### src/rtl/ls95_ctrl.sv
// ls95_ctrl: command-driven sequencer for a 74LS95-style 4-bit shift register.
// Accepts LOAD / SHR / SHL / ROTR commands and produces per-step register
// controls (mode, serial input, parallel inputs) plus one clock strobe per step.
//
// Ports:
//   clk, rst          clock, synchronous active-high reset
//   valid/ready       command handshake (accept when both high on a rising edge)
//   op, cnt, fill,din command fields (cnt: 1..3 literal, 0 means 4)
//   qa..qd            readback from the shift register outputs
//   sclk              register clock strobe, one pulse per step
//   mode, ser, pa..pd register controls (mode 1 = parallel load)
//   busy, done        controller busy; one-cycle completion pulse
module ls95_ctrl (
    input  logic       clk,
    input  logic       rst,
    input  logic       valid,
    output logic       ready,
    input  logic [1:0] op,
    input  logic [1:0] cnt,
    input  logic       fill,
    input  logic [3:0] din,
    input  logic       qa,
    input  logic       qb,
    input  logic       qc,
    input  logic       qd,
    output logic       sclk,
    output logic       mode,
    output logic       ser,
    output logic       pa,
    output logic       pb,
    output logic       pc,
    output logic       pd,
    output logic       busy,
    output logic       done
);

    localparam int unsigned OP_W   = 2;
    localparam int unsigned DATA_W = 4;
    localparam int unsigned STEP_W = 3;

    localparam logic [OP_W-1:0] OP_LOAD = 2'b00;
    localparam logic [OP_W-1:0] OP_SHR  = 2'b01;
    localparam logic [OP_W-1:0] OP_SHL  = 2'b10;
    localparam logic [OP_W-1:0] OP_ROTR = 2'b11;

    typedef enum logic [2:0] {
        S_IDLE  = 3'd0,
        S_SETUP = 3'd1,
        S_PULSE = 3'd2,
        S_HOLD  = 3'd3,
        S_DONE  = 3'd4
    } state_t;

    state_t              state_q, state_d;
    logic [OP_W-1:0]     op_q, op_d;
    logic                fill_q, fill_d;
    logic [DATA_W-1:0]   din_q, din_d;
    logic [STEP_W-1:0]   steps_q, steps_d;
    logic                sclk_q, sclk_d;
    logic                mode_q, mode_d;
    logic                ser_q, ser_d;
    logic [DATA_W-1:0]   par_q, par_d;
    logic                ready_q, ready_d;
    logic                busy_q, busy_d;
    logic                done_q, done_d;

    logic                accept_c;
    logic                enter_setup_c;
    logic [OP_W-1:0]     src_op_c;
    logic                src_fill_c;
    logic [DATA_W-1:0]   src_din_c;

    // Next-state, field latching and registered-output computation
    always_comb begin
        state_d       = state_q;
        op_d          = op_q;
        fill_d        = fill_q;
        din_d         = din_q;
        steps_d       = steps_q;
        mode_d        = mode_q;
        ser_d         = ser_q;
        par_d         = par_q;
        enter_setup_c = 1'b0;
        src_op_c      = op_q;
        src_fill_c    = fill_q;
        src_din_c     = din_q;
        accept_c      = valid && ready_q && (state_q == S_IDLE);

        case (state_q)
            S_IDLE: begin
                if (accept_c) begin
                    op_d   = op;
                    fill_d = fill;
                    din_d  = din;
                    if (op == OP_LOAD) begin
                        steps_d = STEP_W'(1);
                    end else if (cnt == 2'b00) begin
                        steps_d = STEP_W'(4);
                    end else begin
                        steps_d = STEP_W'(cnt);
                    end
                    // First step is set up from the live inputs, since the
                    // latched copies only become visible after this edge.
                    src_op_c      = op;
                    src_fill_c    = fill;
                    src_din_c     = din;
                    enter_setup_c = 1'b1;
                    state_d       = S_SETUP;
                end
            end
            S_SETUP: state_d = S_PULSE;
            S_PULSE: state_d = S_HOLD;
            S_HOLD: begin
                steps_d = steps_q - STEP_W'(1);
                if (steps_q <= STEP_W'(1)) begin
                    state_d = S_DONE;
                end else begin
                    enter_setup_c = 1'b1;
                    state_d       = S_SETUP;
                end
            end
            S_DONE:  state_d = S_IDLE;
            default: state_d = S_IDLE;
        endcase

        // Step controls change only on the edge entering SETUP
        if (enter_setup_c) begin
            case (src_op_c)
                OP_LOAD: begin
                    mode_d = 1'b1;
                    par_d  = src_din_c;
                end
                OP_SHR: begin
                    mode_d = 1'b0;
                    ser_d  = src_fill_c;
                end
                OP_SHL: begin
                    // {pd,pc,pb,pa} = {fill,qd,qc,qb}: load shifted toward A
                    mode_d = 1'b1;
                    par_d  = {src_fill_c, qd, qc, qb};
                end
                OP_ROTR: begin
                    mode_d = 1'b0;
                    ser_d  = qd;
                end
                default: mode_d = mode_q;
            endcase
        end

        sclk_d  = (state_d == S_PULSE);
        busy_d  = (state_d != S_IDLE);
        // Ready rises one edge after returning to IDLE, leaving the done cycle idle
        ready_d = (state_d == S_IDLE) && (state_q != S_DONE);
        done_d  = (state_q == S_DONE);
    end

    // State and output registers
    always_ff @(posedge clk) begin
        if (rst) begin
            state_q <= S_IDLE;
            op_q    <= '0;
            fill_q  <= 1'b0;
            din_q   <= '0;
            steps_q <= '0;
            sclk_q  <= 1'b0;
            mode_q  <= 1'b0;
            ser_q   <= 1'b0;
            par_q   <= '0;
            ready_q <= 1'b1;
            busy_q  <= 1'b0;
            done_q  <= 1'b0;
        end else begin
            state_q <= state_d;
            op_q    <= op_d;
            fill_q  <= fill_d;
            din_q   <= din_d;
            steps_q <= steps_d;
            sclk_q  <= sclk_d;
            mode_q  <= mode_d;
            ser_q   <= ser_d;
            par_q   <= par_d;
            ready_q <= ready_d;
            busy_q  <= busy_d;
            done_q  <= done_d;
        end
    end

    assign ready = ready_q;
    assign sclk  = sclk_q;
    assign mode  = mode_q;
    assign ser   = ser_q;
    assign pa    = par_q[0];
    assign pb    = par_q[1];
    assign pc    = par_q[2];
    assign pd    = par_q[3];
    assign busy  = busy_q;
    assign done  = done_q;

endmodule
### config.mk
export PLATFORM = asap7
export DESIGN_NAME = ls95_ctrl
export DESIGN_NICKNAME = d
export VERILOG_FILES = /design/src/rtl/ls95_ctrl.sv
export SDC_FILE = /design/constraint.sdc
export NUM_CORES = 1
export LEC_CHECK = 0
export ABC_CLOCK_PERIOD_IN_PS = 220
export BUFFER_PORTS_ARGS = -buffer_cell BUFx2_ASAP7_75t_R
export CORE_ASPECT_RATIO = 1.5
export CORE_MARGIN = 2.5
export CORE_UTILIZATION = 55
export CORNER = BC
export DETAILED_ROUTE_END_ITERATION = 12
export HOLD_SLACK_MARGIN = 15.0
export PLACE_DENSITY = 0.8
export RECOVER_POWER = 50
export SLEW_MARGIN = 20
export SYNTH_ARGS = -nofsm -noshare
export SYNTH_HDL_FRONTEND = slang
export SYNTH_SLANG_ARGS = --single-unit
### constraint.sdc
# times in ps, capacitances in fF
create_clock -name clk -period 220 [get_ports clk]
set_clock_uncertainty 20 [all_clocks]
set_input_delay 33 -clock clk [delete_from_list [all_inputs] [get_ports clk]]
set_output_delay 33 -clock clk [all_outputs]
set_load 1 [all_outputs]
Word level (Yosys, flattened, before mapping):

Index checks and enable logic that the tools add are counted.

* register bits: 23
* output and inout bits: 10
* word-level logic and storage cells: 60

* add/sub/neg operators: 1
* magnitude comparators: 1
* eq/ne operators: 10
* muxes and demuxes: 19
* reduce and logical (&&, ||, !) cells: 17

Operators with widths (number)
* $mux W3: 5
* $pmux W3 S4: 1
* $eq A3 B2 Y1 const B: 3
* $mux W4: 2
* $pmux W4 S2: 1
* $logic_not A2 Y1: 3
* $logic_not A3 Y1: 2
* $pmux W1 S2: 3
* $pmux W3 S2: 1
* $reduce_and A2 Y1: 3
* $reduce_bool A2 Y1: 3
* $eq A2 B2 Y1 const B: 2
* $mux W1: 4
* $mux W2: 2
* $reduce_or A2 Y1: 2
* $eq A3 B1 Y1 const B: 1
* $eq A3 B3 Y1 const B: 1
* $le A3 B1 Y1 const B: 1
* $logic_and A1 B1 Y1: 3
* $ne A3 B3 Y1 const B: 1
* $reduce_bool A3 Y1: 1
* $sub A3 B1 Y3 const B: 1
* $eq A2 B1 Y1 const B: 1
* $ne A2 B2 Y1 const B: 1

Depth between registers and ports, before layout:

Gate-level depths: netlist of run 1.

* word-level depth: 7
* depth in mapped cells: 7
* mapped depth without buffers: 5

Least setup slack after synthesis of run 1:

OpenSTA, ideal clock, no wires.

* path type: reg-to-reg
* start point: register state_q[0]
* end point: register steps_q[2]
* data arrival time: 163.8 ps
* required time: 185.8 ps
* path slack: 22.0 ps
* stages on the path, launching flop included: 7
* path buffers: 2
* path through: DFFHQNx1 -> NAND2x2 -> OR4x2 -> BUFx6f -> BUFx12f -> AO22x2 -> AOI21x1

* longest elaborated chain between the ends: 4

RTL lines
* from (decl): RTL line 54 `state_t state_q, state_d;`
* from (signal assigned): RTL line 173 `state_q <= state_d;`
* $logic_not A3 Y1: RTL line 87, 89
* $logic_and A1 B1 Y1: RTL line 87 `accept_c = valid && ready_q && (state_q == S_IDLE);`
* $ne A2 B2 Y1 (no source line)
* $reduce_and A2 Y1 (no source line)
* to (signal assigned): RTL line 177 `steps_q <= steps_d;`
* to (decl): RTL line 58 `logic [STEP_W-1:0] steps_q, steps_d;`

Several ways; a longest one is shown, not always the timed one.
A chain may end at the register's enable or synchronous reset.

Final worst setup path of run 1:

* start point: register state_q[2]
* end point: register ser_q (netlist: ser)

* longest elaborated chain between the ends: 7

RTL lines
* $logic_not A3 Y1: RTL line 87, 89
* $logic_and A1 B1 Y1: RTL line 87
* $mux W2: RTL line 91 `if (accept_c) begin`
* $mux W2: RTL line 89 `case (state_q)`
* $eq A2 B2 Y1 or $eq A2 B1 Y1 (tied branches): RTL line 128 `case (src_op_c)`
* $reduce_bool A2 Y1 (no source line)
* $reduce_and A2 Y1 (no source line)
* to (signal assigned): RTL line 180 `ser_q <= ser_d;`
* to (decl): RTL line 61 `logic ser_q, ser_d;`

Several ways; a longest one is shown, not always the timed one.

==> implementation parameters, run 1 <==
Parameter                              Value

Hold path
  Hold path depth ... 5
  Worst Hold Class ... in2reg

Floorplan
  Initial cell density of the core ... 57.7%
  CORE AREA ... 31.0 um^2
  Die area ... 116 um^2
  Num ports ... 26
  Die span in x ... 9.66 um
  Number of placement rows ... 25
  Vertical die dimension ... 12.0 um

Setup path
  Path type of the worst setup path ... reg2reg
  Path depth of the worst reg2reg path ... 5
  Max incr delay on CP ... 52 ps
  Kind of end point of the critical path ... register
  Startpoint type of the worst setup path ... register
  Data required, critical path ... 228 ps
  Data arrival at the endpoint of the critical path ... 219 ps
  Critical Path, Cell by Cell ... INVx2, OR4x2, OA211x2, AOI221x1, AO32x1
  Highest net fanout along the worst path ... 12
  Cell with the largest stage delay on the worst path ... DFFHQNx1_ASAP7_75t_R

Clock network
  Cell chosen for the clock root ... BUFx2_ASAP7_75t_R
  Inserted Clock Buffers ... 3
  Setup Fix Bufs, Post-CTS ... 0
  Clock Sink Count ... 23
  CTS tree ... built
  Number of gates resized after cts ... 0
  Clock latency on the worst-skew pair ... 35 ps
  Number of buffers added to fix hold violations after cts ... 19
  Depth of the CTS H-tree ... 1
  Clock-pin slew on the worst setup and hold paths ... 29 ps
  Clock Tree Buf Depth ... 2

Pwr
  Final Total Pwr ... 0.000612 W
  Maximum VDD drop ... 7.49 mV
  Leakage power ... 13.8 nW
  Power per cell area ... 27100 nW/um^2

STA
  Total Negative Setup Slacks ... 0 ps
  Shortest period the worst path allows ... 211 ps
  Max-slew violations ... 0
  Achievable Freq ... 4750 MHz
  Max_slew headroom ... 77.7%
  Number of hold violations in the final report ... 0
  Setup repair after global routing missed its margin ... false
  Final setup violating endpoints ... 0
  Transition time at the pin with the least slew margin ... 71.4 ps
  Final period util ... 95.7%

Synthesis
  Count of different cell masters after synthesis ... 31
  Largest area contributor in the netlist ... DFFHQNx1_ASAP7_75t_R
  Mean cell area of the mapped netlist ... 0.130 um^2
  Synth Net Count ... 154
  Async set or reset register ratio after synthesis ... 0%
  Ys flop type ... DFFHQNx1_ASAP7_75t_R
  Number of cells produced by synthesis ... 138
  Fraction of the yosys area taken by sequential cells ... 37.5%
  Area contributors post-synth ... DFFHQNx1_ASAP7_75t_R, NAND2x1_ASAP7_75t_R, OA211x2_ASAP7_75t_R, NOR2x1_ASAP7_75t_R, OA21x2_ASAP7_75t_R
  Yosys reg bits ... 23
  Area share of the leading cell type in the synthesized netlist ... 37.5%
  Synth Cell Area ... 17.9 um^2
  Yosys Warn Count ... 1

Route
  Router iterations before antenna repair ... 4
  Routed Antenna Nets ... 0
  Residual DRC count ... 0
  Routed via count divided by cell count ... 5.77
  Iteration-0 DRC Markers ... 36
  Post-Route WL ... 368 um
  Routed wirelength normalized by instance count ... 1.57 um
  DR vias ... 1357

Global route
  Largest net degree at the start of global routing ... 14
  Global-route wire length before repair ... 607 um
  Overflow left after global routing ... 0
  Global routing usage summed across all routing layers ... 3.99%
  Vias in the first global route ... 1385

Place
  Post-detailed-placement half-perimeter wirelength ... 293 um
  Final Wtd Congestion ... 0.518
  Number of port buffers ... 24

Run status
  Status ... finished clean

Run
  Maximum capacitance violations ... 0

Finish
  Commonest cells after routing, fill and taps aside ... BUFx2_ASAP7_75t_R, DFFHQNx1_ASAP7_75t_R, INVx1_ASAP7_75t_R, NAND2x1_ASAP7_75t_R, NOR2x1_ASAP7_75t_R
  P&R area growth vs syn ... 26.5%
  Antenna diodes ... 0
  Ratio of cells with drive above 1 in the final layout ... 48.6%
  # nets final ... 202
  Share of the core filled with cells ... 73.0%
  Most common cell after layout, fill and taps aside ... BUFx2_ASAP7_75t_R
cell type report:
type	count	area, um^2
multi-input combinational	87	9.26
fill	185	8.35
sequential	23	6.71
timing repair buffer	52	3.91
tap	50	1.46
inverter	19	0.846
clock buffer	4	0.452
per-stage QoR:
| step | setup slack, ps | cells | hold WS [ps] | instance area [um^2] |
|---|---|---|---|---|
| after global placement | 11.7 | 212 | 26.0 | 20.8 |
| final | 9.42 | 235 | 19.6 | 22.6 |
| after floorplan | 22.0 | 138 | 24.1 | 17.9 |
| after detailed placement | 8.49 | 212 | 26.7 | 20.8 |
| after global routing | 1.55 | 235 | 18.1 | 22.6 |
| after CTS | 10.2 | 235 | 18.6 | 22.6 |
power breakdown:
group	switching [W]	internal [W]
combinational	0.000123	0.000141
clock	0.0000483	0.0000495
sequential	0.0000314	0.000219
Yosys cell counts, types with 2 or more instances:
library cell / count
OA21x2_ASAP7_75t_R: 8
AND5x1_ASAP7_75t_R: 2
BUFx6f_ASAP7_75t_R: 3
OA211x2_ASAP7_75t_R: 9
DFFHQNx1_ASAP7_75t_R: 23
NOR2x1_ASAP7_75t_R: 10
AND3x1_ASAP7_75t_R: 5
AND2x2_ASAP7_75t_R: 2
OR4x2_ASAP7_75t_R: 2
OR3x1_ASAP7_75t_R: 7
OR3x4_ASAP7_75t_R: 2
OA22x2_ASAP7_75t_R: 3
AO21x1_ASAP7_75t_R: 4
NAND2x1_ASAP7_75t_R: 15
AOI21x1_ASAP7_75t_R: 2
BUFx2_ASAP7_75t_R: 4
AO32x1_ASAP7_75t_R: 5
AOI221x1_ASAP7_75t_R: 2
INVx1_ASAP7_75t_R: 18
critical path, delay by kind of cell (launching register included):
| kind | cells | cell delay [ps] |
|---|---|---|
| buf+inv | 1 | 13 |
| compound gates | 3 | 71 |
| flops | 1 | 52 |
| simple gates | 1 | 44 |
routing by layer:
| metal | up-vias | wire length [um] | share of wire, % | global-route usage (%) |
|---|---|---|---|---|
| M4 | 16 | 39 | 11 | 2.27 |
| M3 | 68 | 207 | 56 | 9.25 |
| M1 | 570 | - | - | - |
| M5 | 0 | 10 | 2.7 | 0.953 |
| M6 | 0 | 0 | 0 | 0 |
| M7 | - | 0 | 0 | 0 |
| M2 | 703 | 110 | 30 | 6.58 |
cells by family after synthesis:
logic type	Yosys count	synth area share [%]
compound gates	35	23.5
buf+inv	28	10.8
flops	23	37.5
xor+xnor	2	1.79
simple gates	50	26.5
worst paths after layout:
kind	start	end	slack (ps)
max	state_q[2]	ser	9
min reg2reg	ser	ser	27
max reg2reg	state_q[2]	ser	9
min	fill	ser	20
flip-flops by register name (all words and copies together) (netlist names), 2 cells and up:
name	cells
din_q	4
op_q	2
par_q	4
state_q	3
steps_q	3
(Power assumes the default switching activity.)
==> run 2: changes to the inputs <==
- ABC_AREA: not set -> 1
- GPL_TIMING_DRIVEN: not set -> 0
==> run 2 against run 1 <==
Net effect:
- critical path depth increased by 3
- first-iteration DRC count decreased by 19%
- global-route usage decreased by 0.17 points
- sequential share of layout area decreased by 1.7 points
- flip-flop and latch count unchanged
- largest cell class unchanged
- synthesized area increased by 2.8%
- non-clock buffer count increased by 4
- critical path type unchanged
- die area increased by 1.5%
- utilization increased by 3.6 points
==> implementation parameters, run 2 <==
Parameter                              Value

Finish
  Commonest cells after routing, fill and taps aside ... BUFx2_ASAP7_75t_R, OAI21x1_ASAP7_75t_R, DFFHQNx1_ASAP7_75t_R, INVx1_ASAP7_75t_R, NOR2x1_ASAP7_75t_R
  FILL cells ... 177 (-4.3%)
  Most common cell after layout, fill and taps aside ... BUFx2_ASAP7_75t_R
  Share of the core filled with cells ... 76.7% (+3.6 points)
  Antenna diodes ... 0 (unchanged)
  # nets final ... 214 (+5.9%)
  Ratio of cells with drive above 1 in the final layout ... 39.6% (-9.1 points)
  P&R area growth vs syn ... 30.7%
  Top Registers ... din_q (4), par_q (4)
  Cell Count, Final, Fillers Out ... 247 (+5.1%)

Pwr
  Leakage power ... 13.8 nW (about the same)
  Power per cell area ... 27300 nW/um^2 (+0.90%)
  Maximum VDD drop ... 11.2 mV (+49%)

Setup path
  Most frequent cell on the critical path ... OAI21x1_ASAP7_75t_R
  Startpoint type of the worst setup path ... register
  Path type of the worst setup path ... reg2reg
  Path depth of the worst reg2reg path ... 8 (+3)
  Critical Path, Cell by Cell ... INVx1, NAND2x2, BUFx2, OAI21x1, OAI21x1, NAND2x1, OAI21x1, AOI21x1
  Highest net fanout along the worst path ... 10 (-2)
  Data arrival at the endpoint of the critical path ... 216 ps (-3 ps)
  Kind of end point of the critical path ... register
  Data required, critical path ... 226 ps (-2 ps)
  Reg2Reg Setup Slack ... 10 ps (about the same)
  Cell with the largest stage delay on the worst path ... DFFHQNx1_ASAP7_75t_R
  Max incr delay on CP ... 38 ps (-14 ps)

Synthesis
  Synth Net Count ... 158 (+2.6%)
  Yosys Warn Count ... 1 (unchanged)
  Largest area contributor in the netlist ... DFFHQNx1_ASAP7_75t_R
  Area contributors post-synth ... DFFHQNx1_ASAP7_75t_R, OAI21x1_ASAP7_75t_R, NOR2x1_ASAP7_75t_R, NAND2x1_ASAP7_75t_R, AOI21x1_ASAP7_75t_R
  Number of cells produced by synthesis ... 142 (+2.9%)
  Mean cell area of the mapped netlist ... 0.129 um^2 (-0.13%)
  Ys flop type ... DFFHQNx1_ASAP7_75t_R
  Count of different cell masters after synthesis ... 24 (-23%)
  Area share of the leading cell type in the synthesized netlist ... 36.5% (-1.0 points)
  Async set or reset register ratio after synthesis ... 0% (unchanged)
  Most instantiated cells after synthesis ... OAI21x1_ASAP7_75t_R, DFFHQNx1_ASAP7_75t_R, INVx1_ASAP7_75t_R
  Fraction of the yosys area taken by sequential cells ... 36.5% (-1.0 points)
  Cell with the most instances after synthesis ... OAI21x1_ASAP7_75t_R
  Yosys reg bits ... 23 (unchanged)
  Synth Cell Area ... 18.4 um^2 (+2.8%)

Place
  Number of port buffers ... 24 (unchanged)
  Final Wtd Congestion ... 0.475 (-8.4%)
  Post-detailed-placement half-perimeter wirelength ... 292 um (-0.17%)
  Cell count after placement ... 216 (+1.9%)

Clock network
  Clock Sink Count ... 23 (unchanged)
  Clock Tree Buf Depth ... 2 (unchanged)
  Cell chosen for the clock root ... BUFx2_ASAP7_75t_R
  Inserted Clock Buffers ... 3 (unchanged)
  Depth of the CTS H-tree ... 1 (unchanged)
  Clock latency on the worst-skew pair ... 36 ps (about the same)
  CTS tree ... built
  Clock-pin slew on the worst setup and hold paths ... 28 ps (about the same)

Floorplan
  Vertical die dimension ... 12.1 um (+0.80%)
  Initial cell density of the core ... 58.6% (+0.91 points)
  Die area ... 117 um^2 (+1.5%)
  Number of placement rows ... 25 (unchanged)
  CORE AREA ... 31.3 um^2 (+1.2%)
  Die span in x ... 9.72 um (+0.66%)
  Num ports ... 26 (unchanged)

Route
  Routed wirelength normalized by instance count ... 1.45 um (-7.7%)
  DR vias ... 1354 (-0.22%)
  Post-Route WL ... 357 um (-3.0%)
  Iteration-0 DRC Markers ... 29 (-19%)
  Routed via count divided by cell count ... 5.48 (-5.1%)
  Routed Antenna Nets ... 0 (unchanged)
  Router iterations before antenna repair ... 3 (-1)
  Residual DRC count ... 0 (unchanged)

Hold path
  Hold path depth ... 5 (unchanged)
  Worst Hold Class ... in2reg

STA
  Transition time at the pin with the least slew margin ... 66.2 ps (-5.21 ps)
  Final period util ... 95.4% (-0.28 points)
  Number of hold violations in the final report ... 0 (unchanged)
  Max-slew violations ... 0 (unchanged)
  Max_slew headroom ... 79.3% (+1.6 points)
  Final setup violating endpoints ... 0 (unchanged)
  Shortest period the worst path allows ... 210 ps (-0.619 ps)
  Achievable Freq ... 4760 MHz (+0.29%)
  Total Negative Setup Slacks ... 0 ps (unchanged)
  Tightest hold margin ... 16.0 ps (-3.58 ps)
  Setup repair after global routing missed its margin ... false

Global route
  Global routing usage summed across all routing layers ... 3.82% (-0.17 points)
  Global-route wire length before repair ... 608 um (+0.16%)
  Largest net degree at the start of global routing ... 14 (unchanged)
  Overflow left after global routing ... 0 (unchanged)
  Vias in the first global route ... 1406 (+1.5%)

Run
  Maximum capacitance violations ... 0 (unchanged)

Run status
  Status ... finished clean
run 2: cell count changes after synthesis, sizes merged, moves of 5 or more:
cell / change
OA211: -9
OR3: -9
OA21: -5
NOR2: +7
OAI21: +26
AOI21: +6
run 2: repair_timing:
item | in CTS | in global routing
hold endpoints to repair | 19 | 0
hold buffers | 25 | 0
setup buffers | 0 | 2
setup endpoints to repair | 1 | 3
gates cloned | 0 | 0
gates resized for setup | 1 | 1
pin swaps | 0 | 1
run 2: worst max-delay path, delay by kind of cell, from the launching register on:
kind / cells / cell delay (ps)
AOI/OAI and AO/OA: 4 / 62
buffers and inverters: 2 / 45
and+or+nand+nor: 2 / 31
DFF: 1 / 38
run 2: cell families after synthesis:
group / share of synthesized area, %
AOI/OAI and AO/OA: 29.3
xor gates and xnor gates: 0.872
buffers and inverters: 8.49
DFF: 36.5
and+or+nand+nor: 24.9
run 2: final timing paths:
kind,startpoint,end
max,ready,par_q[0]
min,din[1],din_q[1]
max reg2reg,ready,par_q[0]
min reg2reg,mode,mode
run 2: cell type report:
class	count	area [um^2]	area share [%]
buffer	5	0.510	2.12
clock buffer	4	0.452	1.88
inverter	23	1.04	4.31
multi-input combinational	91	10.1	42.1
sequential	23	6.72	28.0
tap	50	1.46	6.07
timing repair buffer	51	3.73	15.5
run 2: per-layer routing:
| metal | GRT usage (%) | vias to the layer above | routed length, um |
|---|---|---|---|
| M1 | - | 567 | - |
| M2 | 6.39 | 717 | 115 |
| M3 | 9.28 | 52 | 208 |
| M4 | 1.44 | 18 | 21 |
| M5 | 1.05 | 0 | 11 |
| M6 | 0 | 0 | 0 |
| M7 | 0 | - | 0 |
run 2: report_power, final:
part,switching [W],internal [W]
sequential,0.0000175,0.000215
clock,0.0000486,0.0000495
combinational,0.000199,0.000127
run 2: through the flow:
step	worst slack (ps)	area [um^2]	power [W]
final	10.0	24.0	0.000656
after global routing	2.29	24.0	0.000680
after CTS	0.466	23.9	0.000662
after detailed placement	-2.53	21.6	0.000554
after global placement	-0.168	21.6	0.000549
after floorplan	10.9	18.4	0.000506
